--- src/rtl/sr_window_pkg.sv ---
// Shared types and helpers for the reference-pixel window buffer.
package sr_window_pkg;

    typedef enum logic [1:0] {
        S_IDLE = 2'd0,
        S_LOAD = 2'd1,
        S_READ = 2'd2,
        S_DONE = 2'd3
    } state_t;

    function automatic int unsigned cnt_width(input int unsigned rows);
        return $clog2(rows + 1);
    endfunction

    // LSB position of pixel k inside a packed row of dw-bit pixels.
    function automatic int unsigned pix_lsb(input int unsigned k, input int unsigned dw);
        return k * dw;
    endfunction

endpackage

--- src/rtl/sr_row_reg.sv ---
// One row of the window: a W-bit register with async reset and load enable.
module sr_row_reg #(
    parameter int unsigned W = 64
) (
    input  logic         clock,
    input  logic         reset,
    input  logic         load,
    input  logic [W-1:0] d,
    output logic [W-1:0] q
);

    logic [W-1:0] data_q;
    logic [W-1:0] data_d;

    always_comb begin
        data_d = data_q;
        if (load) begin
            data_d = d;
        end
    end

    always_ff @(posedge clock or posedge reset) begin
        if (reset) begin
            data_q <= '0;
        end else begin
            data_q <= data_d;
        end
    end

    assign q = data_q;

endmodule

--- src/rtl/sr_window_param.sv ---
// Reference-pixel window: shifts in ROWS rows, then streams adjacent row pairs
// (row p, row p+1) to the interpolation filters, single-pass or circular.
module sr_window_param
    import sr_window_pkg::*;
#(
    parameter  int unsigned DATAWIDTH = 8,
    parameter  int unsigned PIXELS    = 8,
    parameter  int unsigned ROWS      = 8,
    localparam int unsigned CNT_W     = cnt_width(ROWS),
    localparam int unsigned ROW_W     = PIXELS * DATAWIDTH
) (
    input  logic               clock,
    input  logic               reset,
    input  logic               enable,
    input  logic               enable_read,
    input  logic               mode_circ,
    input  logic               in_valid,
    input  logic [ROW_W-1:0]   in_row,
    output logic [2*ROW_W-1:0] out_pair,
    output logic               out_valid,
    output logic               full,
    output logic [CNT_W-1:0]   row_cnt,
    output logic               done
);

    localparam int unsigned PTR_W = $clog2(ROWS);

    state_t             state_q, state_d;
    logic [CNT_W-1:0]   row_cnt_q, row_cnt_d;
    logic [PTR_W-1:0]   rd_ptr_q, rd_ptr_d;
    logic [2*ROW_W-1:0] out_pair_q, out_pair_d;
    logic               out_valid_q, out_valid_d;
    logic               full_q, full_d;
    logic               done_q, done_d;

    logic               shift_en;
    logic [PTR_W-1:0]   rd_hi;
    logic [ROW_W-1:0]   row_data [ROWS];
    logic [ROW_W-1:0]   row_in   [ROWS];

    // Row 0 is the oldest; a shift drops it and appends in_row at the top.
    for (genvar i = 0; i < int'(ROWS); i++) begin : g_row
        if (i == int'(ROWS) - 1) begin : g_top
            assign row_in[i] = in_row;
        end else begin : g_mid
            assign row_in[i] = row_data[i+1];
        end

        sr_row_reg #(
            .W(ROW_W)
        ) u_row (
            .clock(clock),
            .reset(reset),
            .load (shift_en),
            .d    (row_in[i]),
            .q    (row_data[i])
        );
    end

    assign rd_hi = rd_ptr_q + PTR_W'(1);

    always_comb begin
        state_d     = state_q;
        row_cnt_d   = row_cnt_q;
        rd_ptr_d    = rd_ptr_q;
        out_pair_d  = out_pair_q;
        out_valid_d = out_valid_q;
        done_d      = done_q;
        shift_en    = 1'b0;

        if (enable) begin
            out_valid_d = 1'b0;
            done_d      = 1'b0;
            case (state_q)
                S_IDLE: begin
                    if (in_valid) begin
                        shift_en  = 1'b1;
                        row_cnt_d = CNT_W'(1);
                        state_d   = S_LOAD;
                    end
                end
                S_LOAD: begin
                    // A full window keeps sliding: oldest row drops, count stays saturated.
                    if (in_valid) begin
                        shift_en = 1'b1;
                        if (row_cnt_q != CNT_W'(ROWS)) begin
                            row_cnt_d = row_cnt_q + CNT_W'(1);
                        end
                    end
                    if (enable_read && full_q) begin
                        state_d  = S_READ;
                        rd_ptr_d = '0;
                    end
                end
                S_READ: begin
                    if (!enable_read) begin
                        state_d   = S_IDLE;
                        row_cnt_d = '0;
                        rd_ptr_d  = '0;
                    end else begin
                        out_pair_d  = {row_data[rd_hi], row_data[rd_ptr_q]};
                        out_valid_d = 1'b1;
                        if (rd_ptr_q == PTR_W'(ROWS - 2)) begin
                            rd_ptr_d = '0;
                            if (!mode_circ) begin
                                state_d = S_DONE;
                            end
                        end else begin
                            rd_ptr_d = rd_ptr_q + PTR_W'(1);
                        end
                    end
                end
                S_DONE: begin
                    done_d    = 1'b1;
                    row_cnt_d = '0;
                    state_d   = S_IDLE;
                end
                default: begin
                    state_d = S_IDLE;
                end
            endcase
        end

        full_d = (row_cnt_d == CNT_W'(ROWS));
    end

    always_ff @(posedge clock or posedge reset) begin
        if (reset) begin
            state_q     <= S_IDLE;
            row_cnt_q   <= '0;
            rd_ptr_q    <= '0;
            out_pair_q  <= '0;
            out_valid_q <= 1'b0;
            full_q      <= 1'b0;
            done_q      <= 1'b0;
        end else begin
            state_q     <= state_d;
            row_cnt_q   <= row_cnt_d;
            rd_ptr_q    <= rd_ptr_d;
            out_pair_q  <= out_pair_d;
            out_valid_q <= out_valid_d;
            full_q      <= full_d;
            done_q      <= done_d;
        end
    end

    assign out_pair  = out_pair_q;
    assign out_valid = out_valid_q;
    assign full      = full_q;
    assign row_cnt   = row_cnt_q;
    assign done      = done_q;

endmodule
--- config.mk ---
export PLATFORM = ihp-sg13g2
export DESIGN_NAME = sr_window_param
export DESIGN_NICKNAME = d
export VERILOG_FILES = /design/src/rtl/sr_window_pkg.sv /design/src/rtl/sr_row_reg.sv /design/src/rtl/sr_window_param.sv
export SDC_FILE = /design/constraint.sdc
export NUM_CORES = 1
export LEC_CHECK = 0
export BUFFER_PORTS_ARGS = -buffer_cell sg13g2_buf_2
export CAP_MARGIN = 20
export CORE_MARGIN = 20
export CORE_UTILIZATION = 53
export CTS_CLUSTER_DIAMETER = 60
export DETAILED_ROUTE_END_ITERATION = 10
export PLACE_DENSITY = 0.73
export SKIP_CTS_REPAIR_TIMING = 1
export SYNTH_ARGS = -nofsm -noshare
export SYNTH_HDL_FRONTEND = slang
export SYNTH_SLANG_ARGS = --single-unit
--- constraint.sdc ---
create_clock -name clock -period 36.9 [get_ports clock]
set_input_delay 1.845 -clock clock [delete_from_list [all_inputs] [get_ports clock]]
set_output_delay 1.845 -clock clock [all_outputs]
set_load 0.005 [all_outputs]
==> flow_summary.toml, run 1 <==
[placed_design]
portBuffers = 204
post_dp_cell_area_um2 = 60700
place_congestion = 0.531
dp_hpwl_um = 72400

[drt]
drc = 0
final_antenna_net_count = 0
routed-wl-metal3_um = 42600
wl_per_cell_um = 35.6
wl_metal4_um = 1190
drt_wl_total_um = 97100
vias = 19500
first_pass_iters = 5
vias_per_cell = 7.14
drtIter0Drc = 814
wl_metal2_um = 53300

[final_layout]
diodes = 0
synthToLayoutAreaGrowth_pct = 11.7
fin_util_pct = 60.3
fin_area_um2 = 66200
drive_above_1_share_pct = 12.7
nets = 2763

[critical_path]
critPathKind = "in -> reg"
cp.required_ns = 37.11
startpoint_type = "primary input"
critPathCaptureType = "flop"
worstPathMaxFanout = 8
arrival_ns = 4.28

[power_and_ir_drop]
power_density_nw_per_um2 = 44.2
p_leak_uw = 3.29
ir_worst_vdd_uv = 449

[synthesis]
synth_seq_cells = 652
yosysWarnings = 1
syn_area_per_cell_um2 = 26.8
yosysSeqAreaShare_pct = 53.9
synth.distinct_cells = 29
synthCells = 2212
syn_area_um2 = 59300
synth_nets = 2282

[die]
core-area_um2 = 110000
dieArea_um2 = 140000
rows = 87
die_w_um = 374
start_util_pct = 54.0
die-height_um = 374
ios = 205
taps = 0

[clock_network]
htree_levels = 4
cts_buffer_depth = 3
cts_sinks = 652
cts_buffers = 108
cts_tree = "built"
insertion_delay_ns = 0.34
path_clk_slew_ns = 0.02
cts-root-buf = "buf_16"

[grt]
grt_use_total_pct = 8.84
grt_start_max_net_pins = 17
grt_pass1_wl_um = 153000
antenna_found_initial = 0
overflow = 0
grt_pass1_vias = 21300

[sta]
setup_viol = 0
hold_viol = 0
rsz0062_at_grt = "false"
slew_violations = 0
slew_headroom_pct = 83.4
fin_crit_sh_pct = 11.0
skew_ns = 0.0123
fmax_mhz = 246
drv_fanout = 1
period_minus_slack_ns = 4.06
setup_tns_ns = 0
worst_slew_pin_slew_ns = 0.416

[outcome]
violations = "fanout limit"
status = "complete, but fails checks"

[hold_path]
hp-class = "reg -> reg"

[run]
drv_cap = 0
## stage by stage
stage                     total power (uW)  hold WS (ns)  setup WS (ns)  cells
after floorplan                       2130         0.270          23.91   2212
after global placement                2210         0.270          32.60   2583
after global routing                  3040         0.298          32.71   2727
after detailed placement              2240         0.275          32.46   2583
after CTS                             2940         0.282          32.87   2727
final                                 2930         0.279          32.84   2727
## worst paths after layout
| check | end | cells after the start | start | slack, ns |
|---|---|---|---|---|
| setup / recovery | g_row[6].u_row.q[36] | 12 | in_valid | 32.84 |
| hold reg to reg | out_pair[20] | 2 | out_pair[20] | 0.28 |
| max in group asynchronous | g_row[3].u_row.q[21] | 11 | reset | 33.02 |
| setup reg to reg | out_pair[38] | 11 | rd_ptr_q[1] | 33.95 |
| hold / removal | out_pair[20] | 2 | out_pair[20] | 0.28 |
| min in group asynchronous | g_row[7].u_row.q[58] | 2 | reset | 1.80 |
## layout by cell type, fill, tap and decap left out, drive strengths merged
master	Yosys	layout
nor2b	87	87
nor3	3	3
dfrbpq	652	652
mux2	515	515
mux4	254	254
a21o	2	2
buf	197	690
nand4	4	4
and4	4	4
and3	1	1
or4	3	3
nand2	135	135
inv	14	36
o21ai	91	91
and2	4	4
nand2b	3	3
nand3	148	148
nor4	1	1
xor2	1	1
a21oi	83	83
xnor2	1	1
nand3b	5	5
a221oi	4	4
## synthesized netlist by cell type
library cell	n	area (um2)
nor3_1	3	27.2
o21ai_1	91	826
xor2_1	1	14.5
buf_16	1	45.4
nand3b_1	5	63.5
mux2_1	515	9340
a21oi_1	83	753
and4_1	4	58.1
inv_1	13	70.8
dfrbpq_1	652	31900
a21o_1	2	25.4
nor2b_2	3	38.1
inv_2	1	7.26
buf_2	51	463
buf_8	69	1630
nand2b_1	3	27.2
nand4_1	4	43.5
buf_4	58	842
and3_2	1	12.7
or4_1	3	43.5
a221oi_1	4	58.1
nor4_1	1	10.9
mux4_1	254	9680
buf_1	18	131
and2_1	4	36.3
nand3_1	148	1340
xnor2_1	1	14.5
nand2_1	135	980
nor2b_1	84	762
## worst max-delay path: stages
cell     delay, ns
buf_2         0.09
nand3_1       0.12
buf_1         0.19
buf_1         0.22
buf_1         0.23
buf_1         0.23
buf_1         0.23
buf_1         0.24
buf_1         0.25
buf_1         0.19
buf_1         0.22
mux2_1        0.20
## logic make-up after synthesis
family,count (synthesis),synth area share (%)
AOI/OAI and AO/OA,180,2.80
xor gates and xnor gates,2,0.0490
buffers and inverters,211,5.37
DFF,652,53.9
muxes,769,32.1
and+or+nand+nor,398,5.81
## cell type report
cell class                 instances  area (um2)
fill                            4988       43600
sequential                       652       31900
multi-input combinational       1349       24200
clock buffer                     122        5400
timing repair buffer             568        4490
clock inverter                    22         154
inverter                          14        78.0
## routing by layer
layer / part of all wire [%] / vias to the layer above / track usage (%)
Metal5: 0.0031 / - / 0
Metal4: 1.2 / 2 / 0
Metal3: 44 / 200 / 14.1
Metal2: 55 / 9166 / 22.1
Metal1: - / 10100 / -
## state kept, by name (all words and copies together), names as in the netlist
name,cells
state_q,2
out_pair,128
out_valid,1
full,1
g_row.u_row.q,512
rd_ptr_q,3
row_cnt,4
done,1
## report_power, final
group / switching, uW / total (uW) / internal, uW
Sequential: 169 / 1500 / 1330
Clock: 220 / 693 / 470
Combinational: 254 / 732 / 478
No activity file was read; power rests on OpenSTA's default activity.
==> run 2: changes to the inputs <==
Settings changed: PLACE_DENSITY 0.73 to 0.76.
Clock period 36.9 ns to 3.32 ns, I/O delays scaled along.
==> flow_summary.toml, run 2 (synthesis results as in run 1) <==
[grt]
grt_start_max_net_pins = 17
grt_use_total_pct = 9.11
overflow = 0
grt_pass1_wl_um = 156000
grt_pass1_vias = 21400
antenna_found_initial = 0

[drt]
vias_per_cell = 7.11
final_antenna_net_count = 0
drt_wl_total_um = 100000
vias = 19900
first_pass_iters = 4
wl_per_cell_um = 35.9
drtIter0Drc = 830
drc = 0

[sta]
skew_ns = 0.00758
slew_violations = 0
period_minus_slack_ns = 2.20
fmax_mhz = 454
slew_headroom_pct = 65.1
setup_tns_ns = 0
hold_viol = 0
drv_fanout = 1
rsz0062_at_grt = "false"
worst_slew_pin_slew_ns = 0.876
setup_viol = 0
fin_crit_sh_pct = 66.3

[critical_path]
cp.buffers_inverters = 5
arrival_ns = 2.42
cp_slowest_stage_delay_ns = 0.34
startpoint_type = "flop"
r2r_start = "rd_ptr_q[0]"
r2r-end = "out_pair[22]"
crit_family = "buffers and inverters"
cp.required_ns = 3.53
r2r_slack_ns = 1.12
critPathCaptureType = "flop"
critPathSlowestCell = "buf_1"
critPathKind = "reg -> reg"
r2r_cells = 8
crit_chain = "buf_2 -> buf_2 -> buf_1 -> buf_1 -> buf_1 -> mux4_1 -> a21oi_1 -> o21ai_1"
worstPathMaxFanout = 8
crit_path_frequent_cell = "buf_1"

[die]
dieArea_um2 = 140000
core-area_um2 = 110000
die-height_um = 374
start_util_pct = 54.0
rows = 87
die_w_um = 374
ios = 205
taps = 0

[final_layout]
synthToLayoutAreaGrowth_pct = 13.5
nets = 2831
diodes = 0
multiInputGateArea_um2 = 24200
seqCellArea_um2 = 31900
final_cell_mix = "652 x dfrbpq_1, 515 x mux2_1, 352 x buf_1"
largest_reg_flops = 512
fin_cells = 2794
final_common_cell = "dfrbpq_1"
nFillCells = 4890
drive_above_1_share_pct = 12.9

[power_and_ir_drop]
ir_worst_vdd_uv = 5650
power_density_nw_per_um2 = 484
p_leak_uw = 3.26

[placed_design]
portBuffers = 204
place_congestion = 0.528
dp_hpwl_um = 73100
dp_cells = 2590

[clock_network]
cts_buffers = 108
cts_sinks = 652
path_clk_slew_ns = 0.02
cts-root-buf = "buf_16"
insertion_delay_ns = 0.34
htree_levels = 4
cts_buffer_depth = 3
cts_tree = "built"

[run]
drv_cap = 0

[outcome]
violations = "fanout limit"
status = "complete, but fails checks"

[hold_path]
worstHoldPathCells = 2
holdCritStartpoint = "in_row[11]"
holdPathEnd = "g_row[7].u_row.q[11]"
hp-class = "in -> reg"
## run 2: worst max path at each step
stage / start / cells after the start / end / slack, ns
after CTS: rd_ptr_q[0] / 8 / out_pair[22] / 1.11
after floorplan: reset / 1 / done / 0.16
final: rd_ptr_q[0] / 8 / out_pair[22] / 1.12
after global routing: rd_ptr_q[0] / 8 / out_pair[22] / 0.99
after detailed placement: rd_ptr_q[0] / 8 / out_pair[22] / 1.11
after global placement: state_q[1] / 7 / out_pair[90] / 1.17
## run 2: power breakdown
part	internal, uW	switching [uW]
clock	5230	2490
combinational	5350	2790
sequential	14800	1920
total	25400	7190
## run 2: final cells by class
class / count / area share, %
timing repair buffer: 636 / 8.29
clock buffer: 121 / 8.02
multi-input combinational: 1349 / 35.9
sequential: 652 / 47.4
inverter: 14 / 0.124
clock inverter: 22 / 0.229
## run 2: routing by layer
| layer | vias to the layer above | GRT usage (%) | routed length, um |
|---|---|---|---|
| Metal1 | 10200 | - | - |
| Metal2 | 9459 | 23.0 | 55500 |
| Metal3 | 185 | 14.3 | 43900 |
| Metal4 | 0 | 0 | 893 |
| Metal5 | - | 0 | 0 |
## run 2: stage by stage
step	power [uW]	worst slack (ns)	utilization, %	cell area (um2)	hold slack [ns]
2_1_floorplan	23200	0.164	-	59300	0.270
3_3_place_gp	24500	1.17	55.3	60800	0.271
3_5_place_dp	24800	1.11	55.3	60800	0.277
4_1_cts	32600	1.11	60.4	66300	-0.0491
5_1_grt	33800	0.990	61.3	67300	0.00207
6_report	32600	1.12	61.3	67300	0.0468
==> run 3: changes to the inputs <==
Settings changed: PLACE_DENSITY 0.76 to 0.73.
Clock period 3.32 ns to 2.3 ns, I/O delays scaled along.
==> flow_summary.toml, run 3 (synthesis results as in run 1) <==
[outcome]
status = "complete, but fails checks"
violations = "fanout limit"

[final_layout]
synthToLayoutAreaGrowth_pct = 14.4
seqCellArea_um2 = 31900
final_common_cell = "dfrbpq_1"
largest_reg_flops = 512
nets = 2870
drive_above_1_share_pct = 14.2
diodes = 0
nFillCells = 4949
multiInputGateArea_um2 = 24200
fin_area_um2 = 67800
final_cell_mix = "652 x dfrbpq_1, 515 x mux2_1, 347 x buf_1"

[clock_network]
htree_levels = 4
cts_tree = "built"
cts_buffers = 106
cts_sinks = 652
path_clk_slew_ns = 0.03
insertion_delay_ns = 0.34
cts-root-buf = "buf_16"
cts_buffer_depth = 3

[sta]
slew_headroom_pct = 85.7
period_minus_slack_ns = 1.63
setup_viol = 0
setup_slack_ns = 0.667
hold_viol = 0
setup_tns_ns = 0
drv_fanout = 1
fmax_mhz = 613
slew_violations = 0
rsz0062_at_grt = "false"
fin_crit_sh_pct = 71.0
hold-worst-slack_ns = 0.0853
skew_ns = 0.00856
worst_slew_pin_slew_ns = 0.359

[placed_design]
dp_hpwl_um = 73800
place_congestion = 0.529
post_dp_cell_area_um2 = 61300
portBuffers = 204
pre_cts_slack_ns = 0.649

[power_and_ir_drop]
power_density_nw_per_um2 = 693
ir_worst_vdd_uv = 20000
p_leak_uw = 3.22
p_total_uw = 47000

[grt]
grt_start_max_net_pins = 17
grt_use_total_pct = 9.02
grt_pass1_vias = 21400
grt_pass1_wl_um = 155000
overflow = 0
antenna_found_initial = 1

[critical_path]
startpoint_type = "flop"
critPathKind = "reg -> reg"
cp.required_ns = 2.52
arrival_ns = 1.85
worstPathMaxFanout = 8
critPathCaptureType = "flop"

[drt]
first_pass_iters = 5
drtIter0Drc = 833
vias_per_cell = 7.02
wl_metal2_um = 54700
wl_metal4_um = 1160
wl_per_cell_um = 35.2
final_antenna_net_count = 0
routed-wl-metal3_um = 43900
drc = 0
vias = 19900
drt_wl_total_um = 99700

[die]
die_w_um = 374
core-area_um2 = 110000
die-height_um = 374
ios = 205
dieArea_um2 = 140000
taps = 0
rows = 87
start_util_pct = 54.0

[hold_path]
hp-class = "in -> reg"

[run]
drv_cap = 0
[run 3: per-stage QoR]
stage	instances	utilization, %
floorplan	2212	-
global placement	2627	55.8
detailed placement	2628	55.8
CTS	2768	60.8
global route	2832	61.7
finish	2832	61.7
[run 3: layout make-up]
| class | count | share of cell area, % |
|---|---|---|
| sequential | 652 | 47.1 |
| multi-input combinational | 1349 | 35.6 |
| timing repair buffer | 677 | 9.02 |
| clock buffer | 122 | 7.97 |
| clock inverter | 18 | 0.166 |
| inverter | 14 | 0.134 |
[run 3: per-layer routing]
metal	global-route usage [%]	part of all wire (%)
Metal2	22.4	55
Metal3	14.4	44
Metal4	0.0685	1.2
Metal5	0	0
[run 3: final timing paths]
| kind | start | end | slack [ns] | depth (start not counted) |
|---|---|---|---|---|
| hold / removal | enable_read | state_q[1] | 0.09 | 4 |
| max in group asynchronous | reset | out_pair[93] | 1.45 | 6 |
| setup / recovery | rd_ptr_q[0] | rd_ptr_q[2] | 0.67 | 7 |
| hold reg to reg | out_pair[63] | out_pair[63] | 0.28 | 2 |
| min in group asynchronous | reset | g_row[6].u_row.q[52] | 0.15 | 3 |
| setup reg to reg | rd_ptr_q[0] | rd_ptr_q[2] | 0.67 | 7 |
[run 3: critical path, cell delays in order, from the launching register on]
cell	delay, ns
dfrbpq_1	0.27
buf_8	0.14
buf_1	0.26
buf_1	0.26
nand3b_1	0.14
nand3_1	0.19
or4_1	0.20
nand3_1	0.05
[run 3: power by group]
group,internal (uW),total (uW),switching (uW)
Clock,7530,11000,3520
Combinational,7810,11800,4000
Sequential,21400,24100,2750
